===== src/rtl/spi_pkg.sv =====
// Shared types and constants for the SPI mode-0 transmit master.
// Imported by the tick generator and the top level.
package spi_pkg;

    typedef enum logic [2:0] {
        IDLE,
        SETUP,
        SHIFT_HI,
        SHIFT_LO,
        HOLD
    } spi_state_t;

    localparam int SPI_CPOL    = 0;
    localparam int SPI_CPHA    = 0;
    localparam int DATA_W_DEF  = 8;
    localparam int CLK_DIV_DEF = 50;

    // Counter width able to hold 0..n-1, never narrower than one bit.
    function automatic int cnt_w(input int n);
        return (n > 1) ? $clog2(n) : 1;
    endfunction

endpackage


===== src/rtl/spi_tick_gen.sv =====
// SCLK half-period timer.
// Pulses half_tick on the last cycle of each half-period while enabled.
module spi_tick_gen
    import spi_pkg::*;
#(
    parameter int CLK_DIV = CLK_DIV_DEF
) (
    input  logic clk_100,
    input  logic a_rst,
    input  logic clear,
    input  logic en,
    output logic half_tick
);

    localparam int DW = cnt_w(CLK_DIV);
    localparam logic [DW-1:0] LAST = DW'(CLK_DIV - 1);

    logic [DW-1:0] r_div_cnt;

    // Free-running divider, restarted whenever the FSM changes state.
    always_ff @(posedge clk_100 or posedge a_rst) begin
        if (a_rst) begin
            r_div_cnt <= '0;
        end else if (clear || !en || (r_div_cnt == LAST)) begin
            r_div_cnt <= '0;
        end else begin
            r_div_cnt <= r_div_cnt + 1'b1;
        end
    end

    assign half_tick = en && (r_div_cnt == LAST);

endmodule


===== src/rtl/spi_master_tx.sv =====
// SPI mode-0 transmit master with a button-driven value counter.
// start_send snapshots the counter and shifts it out MSB first.
module spi_master_tx
    import spi_pkg::*;
#(
    parameter int DATA_W  = DATA_W_DEF,
    parameter int CLK_DIV = CLK_DIV_DEF
) (
    input  logic              clk_100,
    input  logic              a_rst,
    input  logic              s_rst,
    input  logic              next_count,
    input  logic              start_send,
    output logic              sclk,
    output logic              mosi,
    output logic              cs_n,
    output logic              busy,
    output logic              done,
    output logic [DATA_W-1:0] count_val
);

    localparam int BW = cnt_w(DATA_W);
    localparam logic [BW-1:0] LAST_BIT = BW'(DATA_W - 1);
    localparam logic SCLK_IDLE = 1'(SPI_CPOL);

    spi_state_t        r_state;
    logic [DATA_W-1:0] r_shreg;
    logic [BW-1:0]     r_bit_cnt;
    logic              r_sclk;
    logic              r_mosi;
    logic              r_cs_n;
    logic              r_busy;
    logic              r_done;
    logic [DATA_W-1:0] r_count;

    spi_state_t        w_state_nxt;
    logic [DATA_W-1:0] w_shreg_nxt;
    logic [BW-1:0]     w_bit_nxt;
    logic              w_sclk_nxt;
    logic              w_mosi_nxt;
    logic              w_cs_n_nxt;
    logic              w_busy_nxt;
    logic              w_done_nxt;
    logic              w_half_tick;
    logic              w_clear;
    logic              w_en;

    assign w_en    = (r_state != IDLE);
    assign w_clear = (w_state_nxt != r_state) || s_rst;

    spi_tick_gen #(
        .CLK_DIV (CLK_DIV)
    ) u_tick (
        .clk_100   (clk_100),
        .a_rst     (a_rst),
        .clear     (w_clear),
        .en        (w_en),
        .half_tick (w_half_tick)
    );

    // Next-state and next-output logic for the frame sequencer.
    always_comb begin
        w_state_nxt = r_state;
        w_shreg_nxt = r_shreg;
        w_bit_nxt   = r_bit_cnt;
        w_sclk_nxt  = r_sclk;
        w_mosi_nxt  = r_mosi;
        w_cs_n_nxt  = r_cs_n;
        w_busy_nxt  = r_busy;
        w_done_nxt  = 1'b0;
        unique case (r_state)
            IDLE: begin
                // The done cycle itself never accepts a new frame.
                if (start_send && !r_done) begin
                    w_state_nxt = SETUP;
                    w_shreg_nxt = r_count;
                    w_mosi_nxt  = r_count[DATA_W-1];
                    w_cs_n_nxt  = 1'b0;
                    w_busy_nxt  = 1'b1;
                    w_sclk_nxt  = SCLK_IDLE;
                    w_bit_nxt   = '0;
                end
            end
            SETUP: begin
                if (w_half_tick) begin
                    w_state_nxt = SHIFT_HI;
                    w_sclk_nxt  = ~SCLK_IDLE;
                end
            end
            SHIFT_HI: begin
                if (w_half_tick) begin
                    w_sclk_nxt = SCLK_IDLE;
                    if (r_bit_cnt == LAST_BIT) begin
                        w_state_nxt = HOLD;
                    end else begin
                        w_state_nxt = SHIFT_LO;
                        w_shreg_nxt = {r_shreg[DATA_W-2:0], 1'b0};
                        w_mosi_nxt  = r_shreg[DATA_W-2];
                        w_bit_nxt   = r_bit_cnt + 1'b1;
                    end
                end
            end
            SHIFT_LO: begin
                if (w_half_tick) begin
                    w_state_nxt = SHIFT_HI;
                    w_sclk_nxt  = ~SCLK_IDLE;
                end
            end
            HOLD: begin
                if (w_half_tick) begin
                    w_state_nxt = IDLE;
                    w_cs_n_nxt  = 1'b1;
                    w_busy_nxt  = 1'b0;
                    w_mosi_nxt  = 1'b0;
                    w_done_nxt  = 1'b1;
                end
            end
            default: begin
                w_state_nxt = IDLE;
            end
        endcase
    end

    // FSM and output registers; either reset aborts a frame silently.
    always_ff @(posedge clk_100 or posedge a_rst) begin
        if (a_rst) begin
            r_state   <= IDLE;
            r_shreg   <= '0;
            r_bit_cnt <= '0;
            r_sclk    <= SCLK_IDLE;
            r_mosi    <= 1'b0;
            r_cs_n    <= 1'b1;
            r_busy    <= 1'b0;
            r_done    <= 1'b0;
        end else if (s_rst) begin
            r_state   <= IDLE;
            r_shreg   <= '0;
            r_bit_cnt <= '0;
            r_sclk    <= SCLK_IDLE;
            r_mosi    <= 1'b0;
            r_cs_n    <= 1'b1;
            r_busy    <= 1'b0;
            r_done    <= 1'b0;
        end else begin
            r_state   <= w_state_nxt;
            r_shreg   <= w_shreg_nxt;
            r_bit_cnt <= w_bit_nxt;
            r_sclk    <= w_sclk_nxt;
            r_mosi    <= w_mosi_nxt;
            r_cs_n    <= w_cs_n_nxt;
            r_busy    <= w_busy_nxt;
            r_done    <= w_done_nxt;
        end
    end

    // Value counter, advancing in every state; s_rst beats next_count.
    always_ff @(posedge clk_100 or posedge a_rst) begin
        if (a_rst) begin
            r_count <= '0;
        end else if (s_rst) begin
            r_count <= '0;
        end else if (next_count) begin
            r_count <= r_count + 1'b1;
        end
    end

    assign sclk      = r_sclk;
    assign mosi      = r_mosi;
    assign cs_n      = r_cs_n;
    assign busy      = r_busy;
    assign done      = r_done;
    assign count_val = r_count;

endmodule

===== config.mk =====
export PLATFORM = ihp-sg13g2
export DESIGN_NAME = spi_master_tx
export DESIGN_NICKNAME = d
export VERILOG_FILES = /design/src/rtl/spi_pkg.sv /design/src/rtl/spi_tick_gen.sv /design/src/rtl/spi_master_tx.sv
export SDC_FILE = /design/constraint.sdc
export NUM_CORES = 1
export LEC_CHECK = 0
export ABC_AREA = 1
export BUFFER_PORTS_ARGS = -buffer_cell sg13g2_buf_2
export CAP_MARGIN = 10
export CORE_ASPECT_RATIO = 0.8
export CORE_MARGIN = 25
export CORE_UTILIZATION = 60
export DETAILED_ROUTE_END_ITERATION = 10
export PLACE_DENSITY = 0.94
export SYNTH_ARGS = -nofsm -noshare
export SYNTH_HDL_FRONTEND = slang
export SYNTH_SLANG_ARGS = --single-unit

===== constraint.sdc =====
create_clock -name clk_100 -period 1.8 [get_ports clk_100]
set_input_delay 0.18 -clock clk_100 [delete_from_list [all_inputs] [get_ports clk_100]]
set_output_delay 0.18 -clock clk_100 [all_outputs]
set_load 0.005 [all_outputs]

==> flow_summary.toml, run 1 <==
[critical_path]
r2r-start = "r_state[2]"
worst_ep_arrival_time_ns = 1.59
rr_endpoint = "r_shreg[1]"
end_kind = "register"
r2r_setup_slack_ns = 0.31
setup.worst_path.start_class = "register"
required_ns = 1.90
rr_worst_depth = 7
worstPathMaxFanout = 8
worstSetupPathType = "reg -> reg"

[sta]
drv_fanout = 0
fin_crit_ns = 1.491
finalHoldViolCount = 0
tns_ns = 0
setup_viol = 0
maxSlewViolCount = 0
rsz0062_at_grt = "no"
relSlewSlack = 0.8638
period_share = 0.8284
skew_ns = 0.01027
final.setup.worst_slack_ns = 0.3089
tightest_slew_ns = 0.3416
max_clock_freq_ghz = 0.6706

[hold_path]
hp-class = "in -> reg"
min_from = "next_count"
min_to = "count_val[0]"
hold_depth = 3

[placed_design]
gp_congestion = 0.4813
hpwl_mm = 4.062
port_buffers = 17
placed_cell_area_um2 = 3380
dp_slack_ns = 0.3594

[yosys]
synth_top_area_share = 0.4873
post_synth_instance_area_um2 = 3217
avgSynthCellArea_um2 = 14.49
synth_top_cell_by_area = "dfrbpq_1"
syn_inst = 222
synth_cell_type_count = 21
yosysSeqAreaShare = 0.4873
yosysWarnings = 1
synth_seq_cells = 32
synth_fp_nets = 227
ys_top_cells_by_area = "dfrbpq_1 (49%), nand2_2 (8.1%), nand2_1 (7.9%), nand3_1 (6.5%), inv_1 (4.4%)"

[route]
metal4WireLength_um = 170
first_iter_violations = 104
drtAntennaViolNets = 0
drtPass1Iterations = 4
via_per_inst = 5.913
wl_metal3_mm = 2.494
wl_mm = 5.131
post_drt_wl_per_cell_um = 20.28
vias = 1496
wl_metal2_mm = 2.467
route.detailed.drc = 0
routed.top_layer = "Metal4"

[global_route]
antenna_found_initial = 0
grt_pass1_vias = 1535
grt_pass1_wl_mm = 8.596
grt_max_degree = 9
grt_overflow_total = 0
grtUsageTotal = 0.04992

[floorplan]
die_x_um = 131.9
rows = 16
die_h_um = 115.5
ioPinCount = 18
start_util = 0.6557
coreArea_um2 = 4906
taps = 0
die_area_um2 = 15230

[clock_network]
clock_latency_ns = 0.23
numCtsBuffers = 9
cts_resized = 0
clk_pin_slew_ns = 0.04
htree_num_levels = 3
postCtsHoldBufs = 0
cts_tree = "built"
postCtsSetupBuffers = 0
clock_sinks = 32
cts-root-buf = "buf_4"
cts.path.max_buffers = 2

[finish]
antenna_cells = 0
design_area_um2 = 3511
syn_to_final_growth_pct = 9.137
final_common_cell = "nand2_1"
num-nets-final = 260
drive_gt1_frac = 0.2213
layout_common_cells = "nand2_1 (35), dfrbpq_1 (32), inv_1 (26)"

[power_and_ir_drop]
vdd_drop_max_v = 0.004809
p_leak_nw = 106.6
powerDensity_nw_per_um2 = 402.4
total_power_mw = 1.413

[run]
maxCapViolations = 0

[status]
status = "finished clean"
## synthesized netlist by cell type
cell / instances
nand2_1: 35
nor2b_1: 5
o21ai_1: 13
nor3_1: 12
buf_4: 1
nand2b_1: 4
a21oi_1: 15
inv_4: 1
nor2_1: 16
inv_1: 26
nor3_2: 1
nand3_1: 23
dfrbpq_1: 32
buf_1: 1
xor2_1: 1
buf_2: 2
nand2_2: 24
nor2b_2: 1
buf_8: 1
nor2_2: 3
xnor2_1: 5
## worst max path at each step
stage	slack, ns	from	end
floorplan	0.79	r_state[1]	r_bit_cnt[0]
global placement	0.45	r_state[1]	r_shreg[1]
detailed placement	0.36	r_state[0]	r_shreg[0]
CTS	0.32	r_state[0]	r_shreg[0]
global route	0.19	r_state[0]	r_shreg[1]
finish	0.31	r_state[2]	r_shreg[1]
## critical path, stage by stage (launching register included)
cell	delay, ns
dfrbpq_1	0.24
nor3_2	0.26
nor2_2	0.14
nand2_2	0.09
nand3_1	0.32
buf_1	0.22
nand2_2	0.06
nand2_2	0.05
## routing by layer
metal   global-route usage  vias to the layer above
Metal1                   -                      798
Metal4            0.002343                        0
Metal5                   0                        -
Metal3             0.08835                       39
Metal2              0.1113                      659
## power breakdown
| part | switching [mW] | internal [mW] | total, mW |
|---|---|---|---|
| clock network | 0.161 | 0.182 | 0.344 |
| registers | 0.00838 | 0.980 | 0.989 |
| logic | 0.0537 | 0.0265 | 0.0802 |
| total | 0.223 | 1.19 | 1.41 |
## stage by stage
step,hold slack [ns],util,std cells
final,0.1630,0.7156,253
after CTS,0.1578,0.7156,253
after global routing,0.1570,0.7156,253
after floorplan,0.2725,-,222
after detailed placement,0.2778,0.6890,244
after global placement,0.2784,0.6890,244
## kinds of logic after synthesis
kind of cell,synth area share
DFF,0.4873
AOI/OAI and AO/OA,0.07896
and+or+nand+nor,0.3395
xor gates and xnor gates,0.02707
buffers and inverters,0.06712
## state kept, by name (all words and copies together), names as in the netlist
name and flops:
u_tick.r_div_cnt 6, count_val 8, r_state 3, cs_n 1, r_shreg 7, sclk 1
mosi 1, r_bit_cnt 3, done 1, busy 1
## final cells by class
cell class | count | area [µm²]
sequential | 32 | 1568
clock buffer | 9 | 130.6
timing repair buffer | 27 | 226.8
multi-input combinational | 158 | 1433
fill | 221 | 1395
inverter | 27 | 152.4
(Power assumes the default switching activity.)
==> run 2: changes to the inputs <==
--- a/config.mk
+++ b/config.mk
@@ -5,14 +5,14 @@
 export SDC_FILE = /design/constraint.sdc
 export NUM_CORES = 1
 export LEC_CHECK = 0
-export ABC_AREA = 1
+export ABC_AREA = 0
 export BUFFER_PORTS_ARGS = -buffer_cell sg13g2_buf_2
 export CAP_MARGIN = 10
 export CORE_ASPECT_RATIO = 0.8
 export CORE_MARGIN = 25
-export CORE_UTILIZATION = 60
+export CORE_UTILIZATION = 58
 export DETAILED_ROUTE_END_ITERATION = 10
-export PLACE_DENSITY = 0.94
+export PLACE_DENSITY = 0.92
 export SYNTH_ARGS = -nofsm -noshare
 export SYNTH_HDL_FRONTEND = slang
 export SYNTH_SLANG_ARGS = --single-unit
==> constraint.sdc (replaced) <==
create_clock -name clk_100 -period 1.56 [get_ports clk_100]
set_input_delay 0.156 -clock clk_100 [delete_from_list [all_inputs] [get_ports clk_100]]
set_output_delay 0.156 -clock clk_100 [all_outputs]
set_load 0.005 [all_outputs]
==> flow_summary.toml, run 2 <==
[status]
status = "finished clean"

[route]
wl_metal2_mm = 2.958
drtAntennaViolNets = 0
post_drt_wl_per_cell_um = 25.74
drtPass1Iterations = 4
wl_metal3_mm = 2.367
via_per_inst = 6.671
vias = 1441
first_iter_violations = 146
metal4WireLength_um = 210
wl_mm = 5.559
route.detailed.drc = 0

[clock_network]
cts_tree = "built"
numCtsBuffers = 9
postCtsHoldBufs = 0
htree_num_levels = 3
cts_resized = 0
cts-root-buf = "buf_4"
clk_pin_slew_ns = 0.04
cts.path.max_buffers = 2
clock_sinks = 32
clock_latency_ns = 0.22
postCtsSetupBuffers = 0

[sta]
maxSlewViolCount = 0
setup_viol = 0
skew_ns = 0.007822
tightest_slew_ns = 0.3261
hold-worst-slack_ns = 0.1640
relSlewSlack = 0.8699
max_clock_freq_ghz = 0.7853
drv_fanout = 0
fin_crit_ns = 1.273
tns_ns = 0
period_share = 0.8163
finalHoldViolCount = 0
rsz0062_at_grt = "no"

[finish]
syn_to_final_growth_pct = 9.493
final_util = 0.6953
ff_latch_area_um2 = 1568
multi_input_area_um2 = 1410
fin_cells = 216
largest_reg_flops = 8
drive_gt1_frac = 0.1759
antenna_cells = 0
layout_common_cells = "dfrbpq_1 (32), nor2_1 (24), buf_2 (18)"
fillers = 229
num-nets-final = 223
final_common_cell = "dfrbpq_1"

[global_route]
grt_overflow_total = 0
grt_max_degree = 9
grt_pass1_vias = 1442
grt_pass1_wl_mm = 9.230
antenna_found_initial = 0
grtUsageTotal = 0.05205

[critical_path]
rr_worst_depth = 6
worst_ep_arrival_time_ns = 1.37
setup.worst_path.start_class = "register"
worstPathMaxFanout = 8
end_kind = "register"
required_ns = 1.66
worstSetupPathType = "reg -> reg"

[yosys]
synth_top_cell_by_area = "dfrbpq_1"
synth_top_area_share = 0.5032
syn_inst = 183
yosysSeqAreaShare = 0.5032
synth_seq_cells = 32
synth_cell_type_count = 33
post_synth_instance_area_um2 = 3115
synth_top_flop_cell = "dfrbpq_1"
ys_top_cells_by_area = "dfrbpq_1 (50%), nor2_1 (5.6%), xor2_1 (3.7%), mux2_1 (3.5%), nor2b_1 (3.2%)"
avgSynthCellArea_um2 = 17.02
synth_most_common_cell = "dfrbpq_1"
yosysWarnings = 1
synthTopCellsByCount = "dfrbpq_1 (32), nor2_1 (24), nor2b_1 (11), nor3_1 (11)"
synth_fp_nets = 188

[power_and_ir_drop]
powerDensity_nw_per_um2 = 482.2
vdd_drop_max_v = 0.004246
p_leak_nw = 113.0

[floorplan]
die_x_um = 131.9
coreArea_um2 = 4906
taps = 0
die_area_um2 = 15250
rows = 16
start_util = 0.6350
die_h_um = 115.6
ioPinCount = 18

[run]
maxCapViolations = 0

[placed_design]
gp_congestion = 0.4826
dpl.cell_count = 207
hpwl_mm = 4.258
port_buffers = 17

[hold_path]
hp-class = "in -> reg"
hold_depth = 3
## run 2: cell count changes in the layout (fill, tap and decap cells not counted), sizes merged, moves of 3 or more
cell	delta
xor2	+7
and2	+3
a21o	+3
a22oi	+4
buf	+5
o21ai	-3
nor2	+6
nor2b	+6
nand2	-48
a21oi	-7
inv	-20
mux2	+6
nand3	-17
nand4	+7
## run 2: layout make-up
| class | instances | share of cell area |
|---|---|---|
| clock buffer | 9 | 0.03830 |
| inverter | 7 | 0.01117 |
| multi-input combinational | 136 | 0.4133 |
| sequential | 32 | 0.4596 |
| timing repair buffer | 32 | 0.07766 |
## run 2: kinds of logic (layout without fill, tap and decap cells)
family | count (synthesis) | after routing | share of synthesized area
xor gates and xnor gates | 13 | 13 | 0.06057
and+or+nand+nor | 92 | 92 | 0.2784
AOI/OAI and AO/OA | 25 | 25 | 0.07858
DFF | 32 | 32 | 0.5032
muxes | 6 | 6 | 0.03495
buffers and inverters | 15 | 48 | 0.04427
## run 2: path summary, 6_finish.rpt
| check | from | endpoint | slack [ns] |
|---|---|---|---|
| hold reg to reg | r_bit_cnt[2] | r_bit_cnt[2] | 0.31 |
| max in group asynchronous | a_rst | r_bit_cnt[0] | 0.97 |
| hold / removal | next_count | count_val[0] | 0.16 |
| setup reg to reg | r_state[1] | r_shreg[6] | 0.29 |
| setup / recovery | r_state[1] | r_shreg[6] | 0.29 |
| min in group asynchronous | a_rst | r_shreg[2] | 0.26 |
## run 2: stage by stage
stage | setup WS (ns) | area [µm²] | power, mW
floorplan | 0.5535 | 3115 | 1.225
global route | 0.1219 | 3411 | 1.692
global placement | 0.3967 | 3280 | 1.249
detailed placement | 0.3177 | 3280 | 1.256
finish | 0.2866 | 3411 | 1.645
CTS | 0.3049 | 3411 | 1.642
## run 2: layer usage
layer / global-route usage / part of all wire / up-vias
Metal1: - / - / 720
Metal2: 0.1324 / 0.53 / 660
Metal3: 0.07935 / 0.43 / 57
Metal4: 0.002343 / 0.038 / 4
Metal5: 0 / 0.0040 / -
## run 2: critical path, stage by stage, from the launching register on
cell and delay, ns:
dfrbpq_1 0.25, inv_1 0.12, and2_1 0.12, o21ai_1 0.29
buf_2 0.20, nor2b_1 0.13, nor3_2 0.05
## run 2: where the power goes
part	total, mW	switching (mW)	internal [mW]
logic	0.0943	0.0559	0.0384
registers	1.15	0.0143	1.14
clock network	0.399	0.189	0.211
==> run 3: changes to the inputs <==
==> constraint.sdc (replaced) <==
create_clock -name clk_100 -period 1.2 [get_ports clk_100]
set_input_delay 0.12 -clock clk_100 [delete_from_list [all_inputs] [get_ports clk_100]]
set_output_delay 0.12 -clock clk_100 [all_outputs]
set_load 0.005 [all_outputs]
==> flow_summary.toml, run 3 (synthesized netlist as in run 2, its figures left out) <==
[status]
status = "finished clean"

[critical_path]
critPathBufInv = 1
cp_slowest_stage_delay_ns = 0.22
critical-path-top-delay-family = "simple AND/OR/NAND/NOR gates"
required_ns = 1.28
worstSetupPathType = "reg -> reg"
crit_chain = "nand2b_2, nor4_2, o21ai_1, buf_1, nor2b_1, nor3_1"
setup.worst_path.start_class = "register"
crit_slowest_cell = "dfrbpq_1"
worstPathMaxFanout = 7
end_kind = "register"
worst_ep_arrival_time_ns = 1.21

[sta]
rsz0062_at_grt = "no"
relSlewSlack = 0.9012
fin_crit_ns = 1.133
drv_fanout = 0
setup_viol = 0
tns_ns = 0
max_clock_freq_ghz = 0.8830
maxSlewViolCount = 0
skew_ns = 0.003630
final.setup.worst_slack_ns = 0.06744
tightest_slew_ns = 0.2478
finalHoldViolCount = 0
period_share = 0.9438
hold-worst-slack_ns = 0.1148

[finish]
fillers = 227
syn_to_final_growth_pct = 12.06
layout_common_cells = "dfrbpq_1 (32), buf_1 (25), nor2_1 (24)"
fin_cells = 227
design_area_um2 = 3491
drive_gt1_frac = 0.1674
largest_reg_flops = 8
antenna_cells = 0
final_util = 0.7115
num-nets-final = 234
final_common_cell = "dfrbpq_1"

[clock_network]
htree_num_levels = 3
cts.path.max_buffers = 2
cts-root-buf = "buf_4"
clock_sinks = 32
cts_resized = 0
clock_latency_ns = 0.22
clk_pin_slew_ns = 0.04
numCtsBuffers = 9
cts_tree = "built"

[floorplan]
coreArea_um2 = 4906
rows = 16
die_x_um = 131.9
ioPinCount = 18
taps = 0
start_util = 0.6350
die_area_um2 = 15250
die_h_um = 115.6

[run]
maxCapViolations = 0

[placed_design]
placed_cell_area_um2 = 3286
dp_slack_ns = 0.05980
gp_congestion = 0.4766
port_buffers = 17
dpl.cell_count = 208
hpwl_mm = 4.369

[route]
drtAntennaViolNets = 0
post_drt_wl_per_cell_um = 25.90
drtPass1Iterations = 4
route.detailed.drc = 0
via_per_inst = 6.595
first_iter_violations = 112
vias = 1497
wl_mm = 5.879

[global_route]
antenna_found_initial = 0
grt_max_degree = 9
grt_pass1_wl_mm = 9.108
grt_overflow_total = 0
grt_pass1_vias = 1449
grtUsageTotal = 0.05328

[power_and_ir_drop]
total_power_mw = 2.135
powerDensity_nw_per_um2 = 611.6
vdd_drop_max_v = 0.007218
p_leak_nw = 107.1

[hold_path]
hp-class = "in -> reg"
==> run 3: worst min-delay path, cell delays in order <==
cell	delay (ns)
buf_2	0.08
xnor2_1	0.07
nor2_1	0.03
==> run 3: layout make-up <==
class	instances	area, µm²	area share
Clock buffer	9	130.6	0.03742
Sequential cell	32	1568	0.4491
Multi-Input combinational cell	136	1410	0.4038
Timing Repair Buffer	43	344.7	0.09875
Inverter	7	38.10	0.01091
==> run 3: layer usage <==
metal / routed length, µm / part of all wire / GRT usage / vias to the layer above
Metal5: 57 / 0.0097 / 0 / -
Metal2: 3032 / 0.52 / 0.1403 / 682
Metal1: - / - / - / 741
Metal3: 2346 / 0.40 / 0.07935 / 69
Metal4: 441 / 0.075 / 0 / 5
==> run 3: path summary, 6_finish.rpt <==
check	slack (ns)	start	cells past startpoint	end
min in group asynchronous	0.26	a_rst	2	r_shreg[2]
max in group asynchronous	0.62	a_rst	3	r_bit_cnt[2]
min	0.11	next_count	3	count_val[0]
min reg2reg	0.30	r_bit_cnt[2]	1	r_bit_cnt[2]
max	0.07	u_tick.r_div_cnt[2]	6	r_shreg[3]
max reg2reg	0.07	u_tick.r_div_cnt[2]	6	r_shreg[3]
==> run 3: what timing repair did <==
action,CTS,global route
setup buffers,0,10
hold buffers,0,0
setup endpoints to repair,0,4
==> run 3: report_power, final <==
group	internal, mW	switching, mW
clock network	0.273	0.237
logic	0.0505	0.0792
registers	1.48	0.0164
total	1.80	0.333
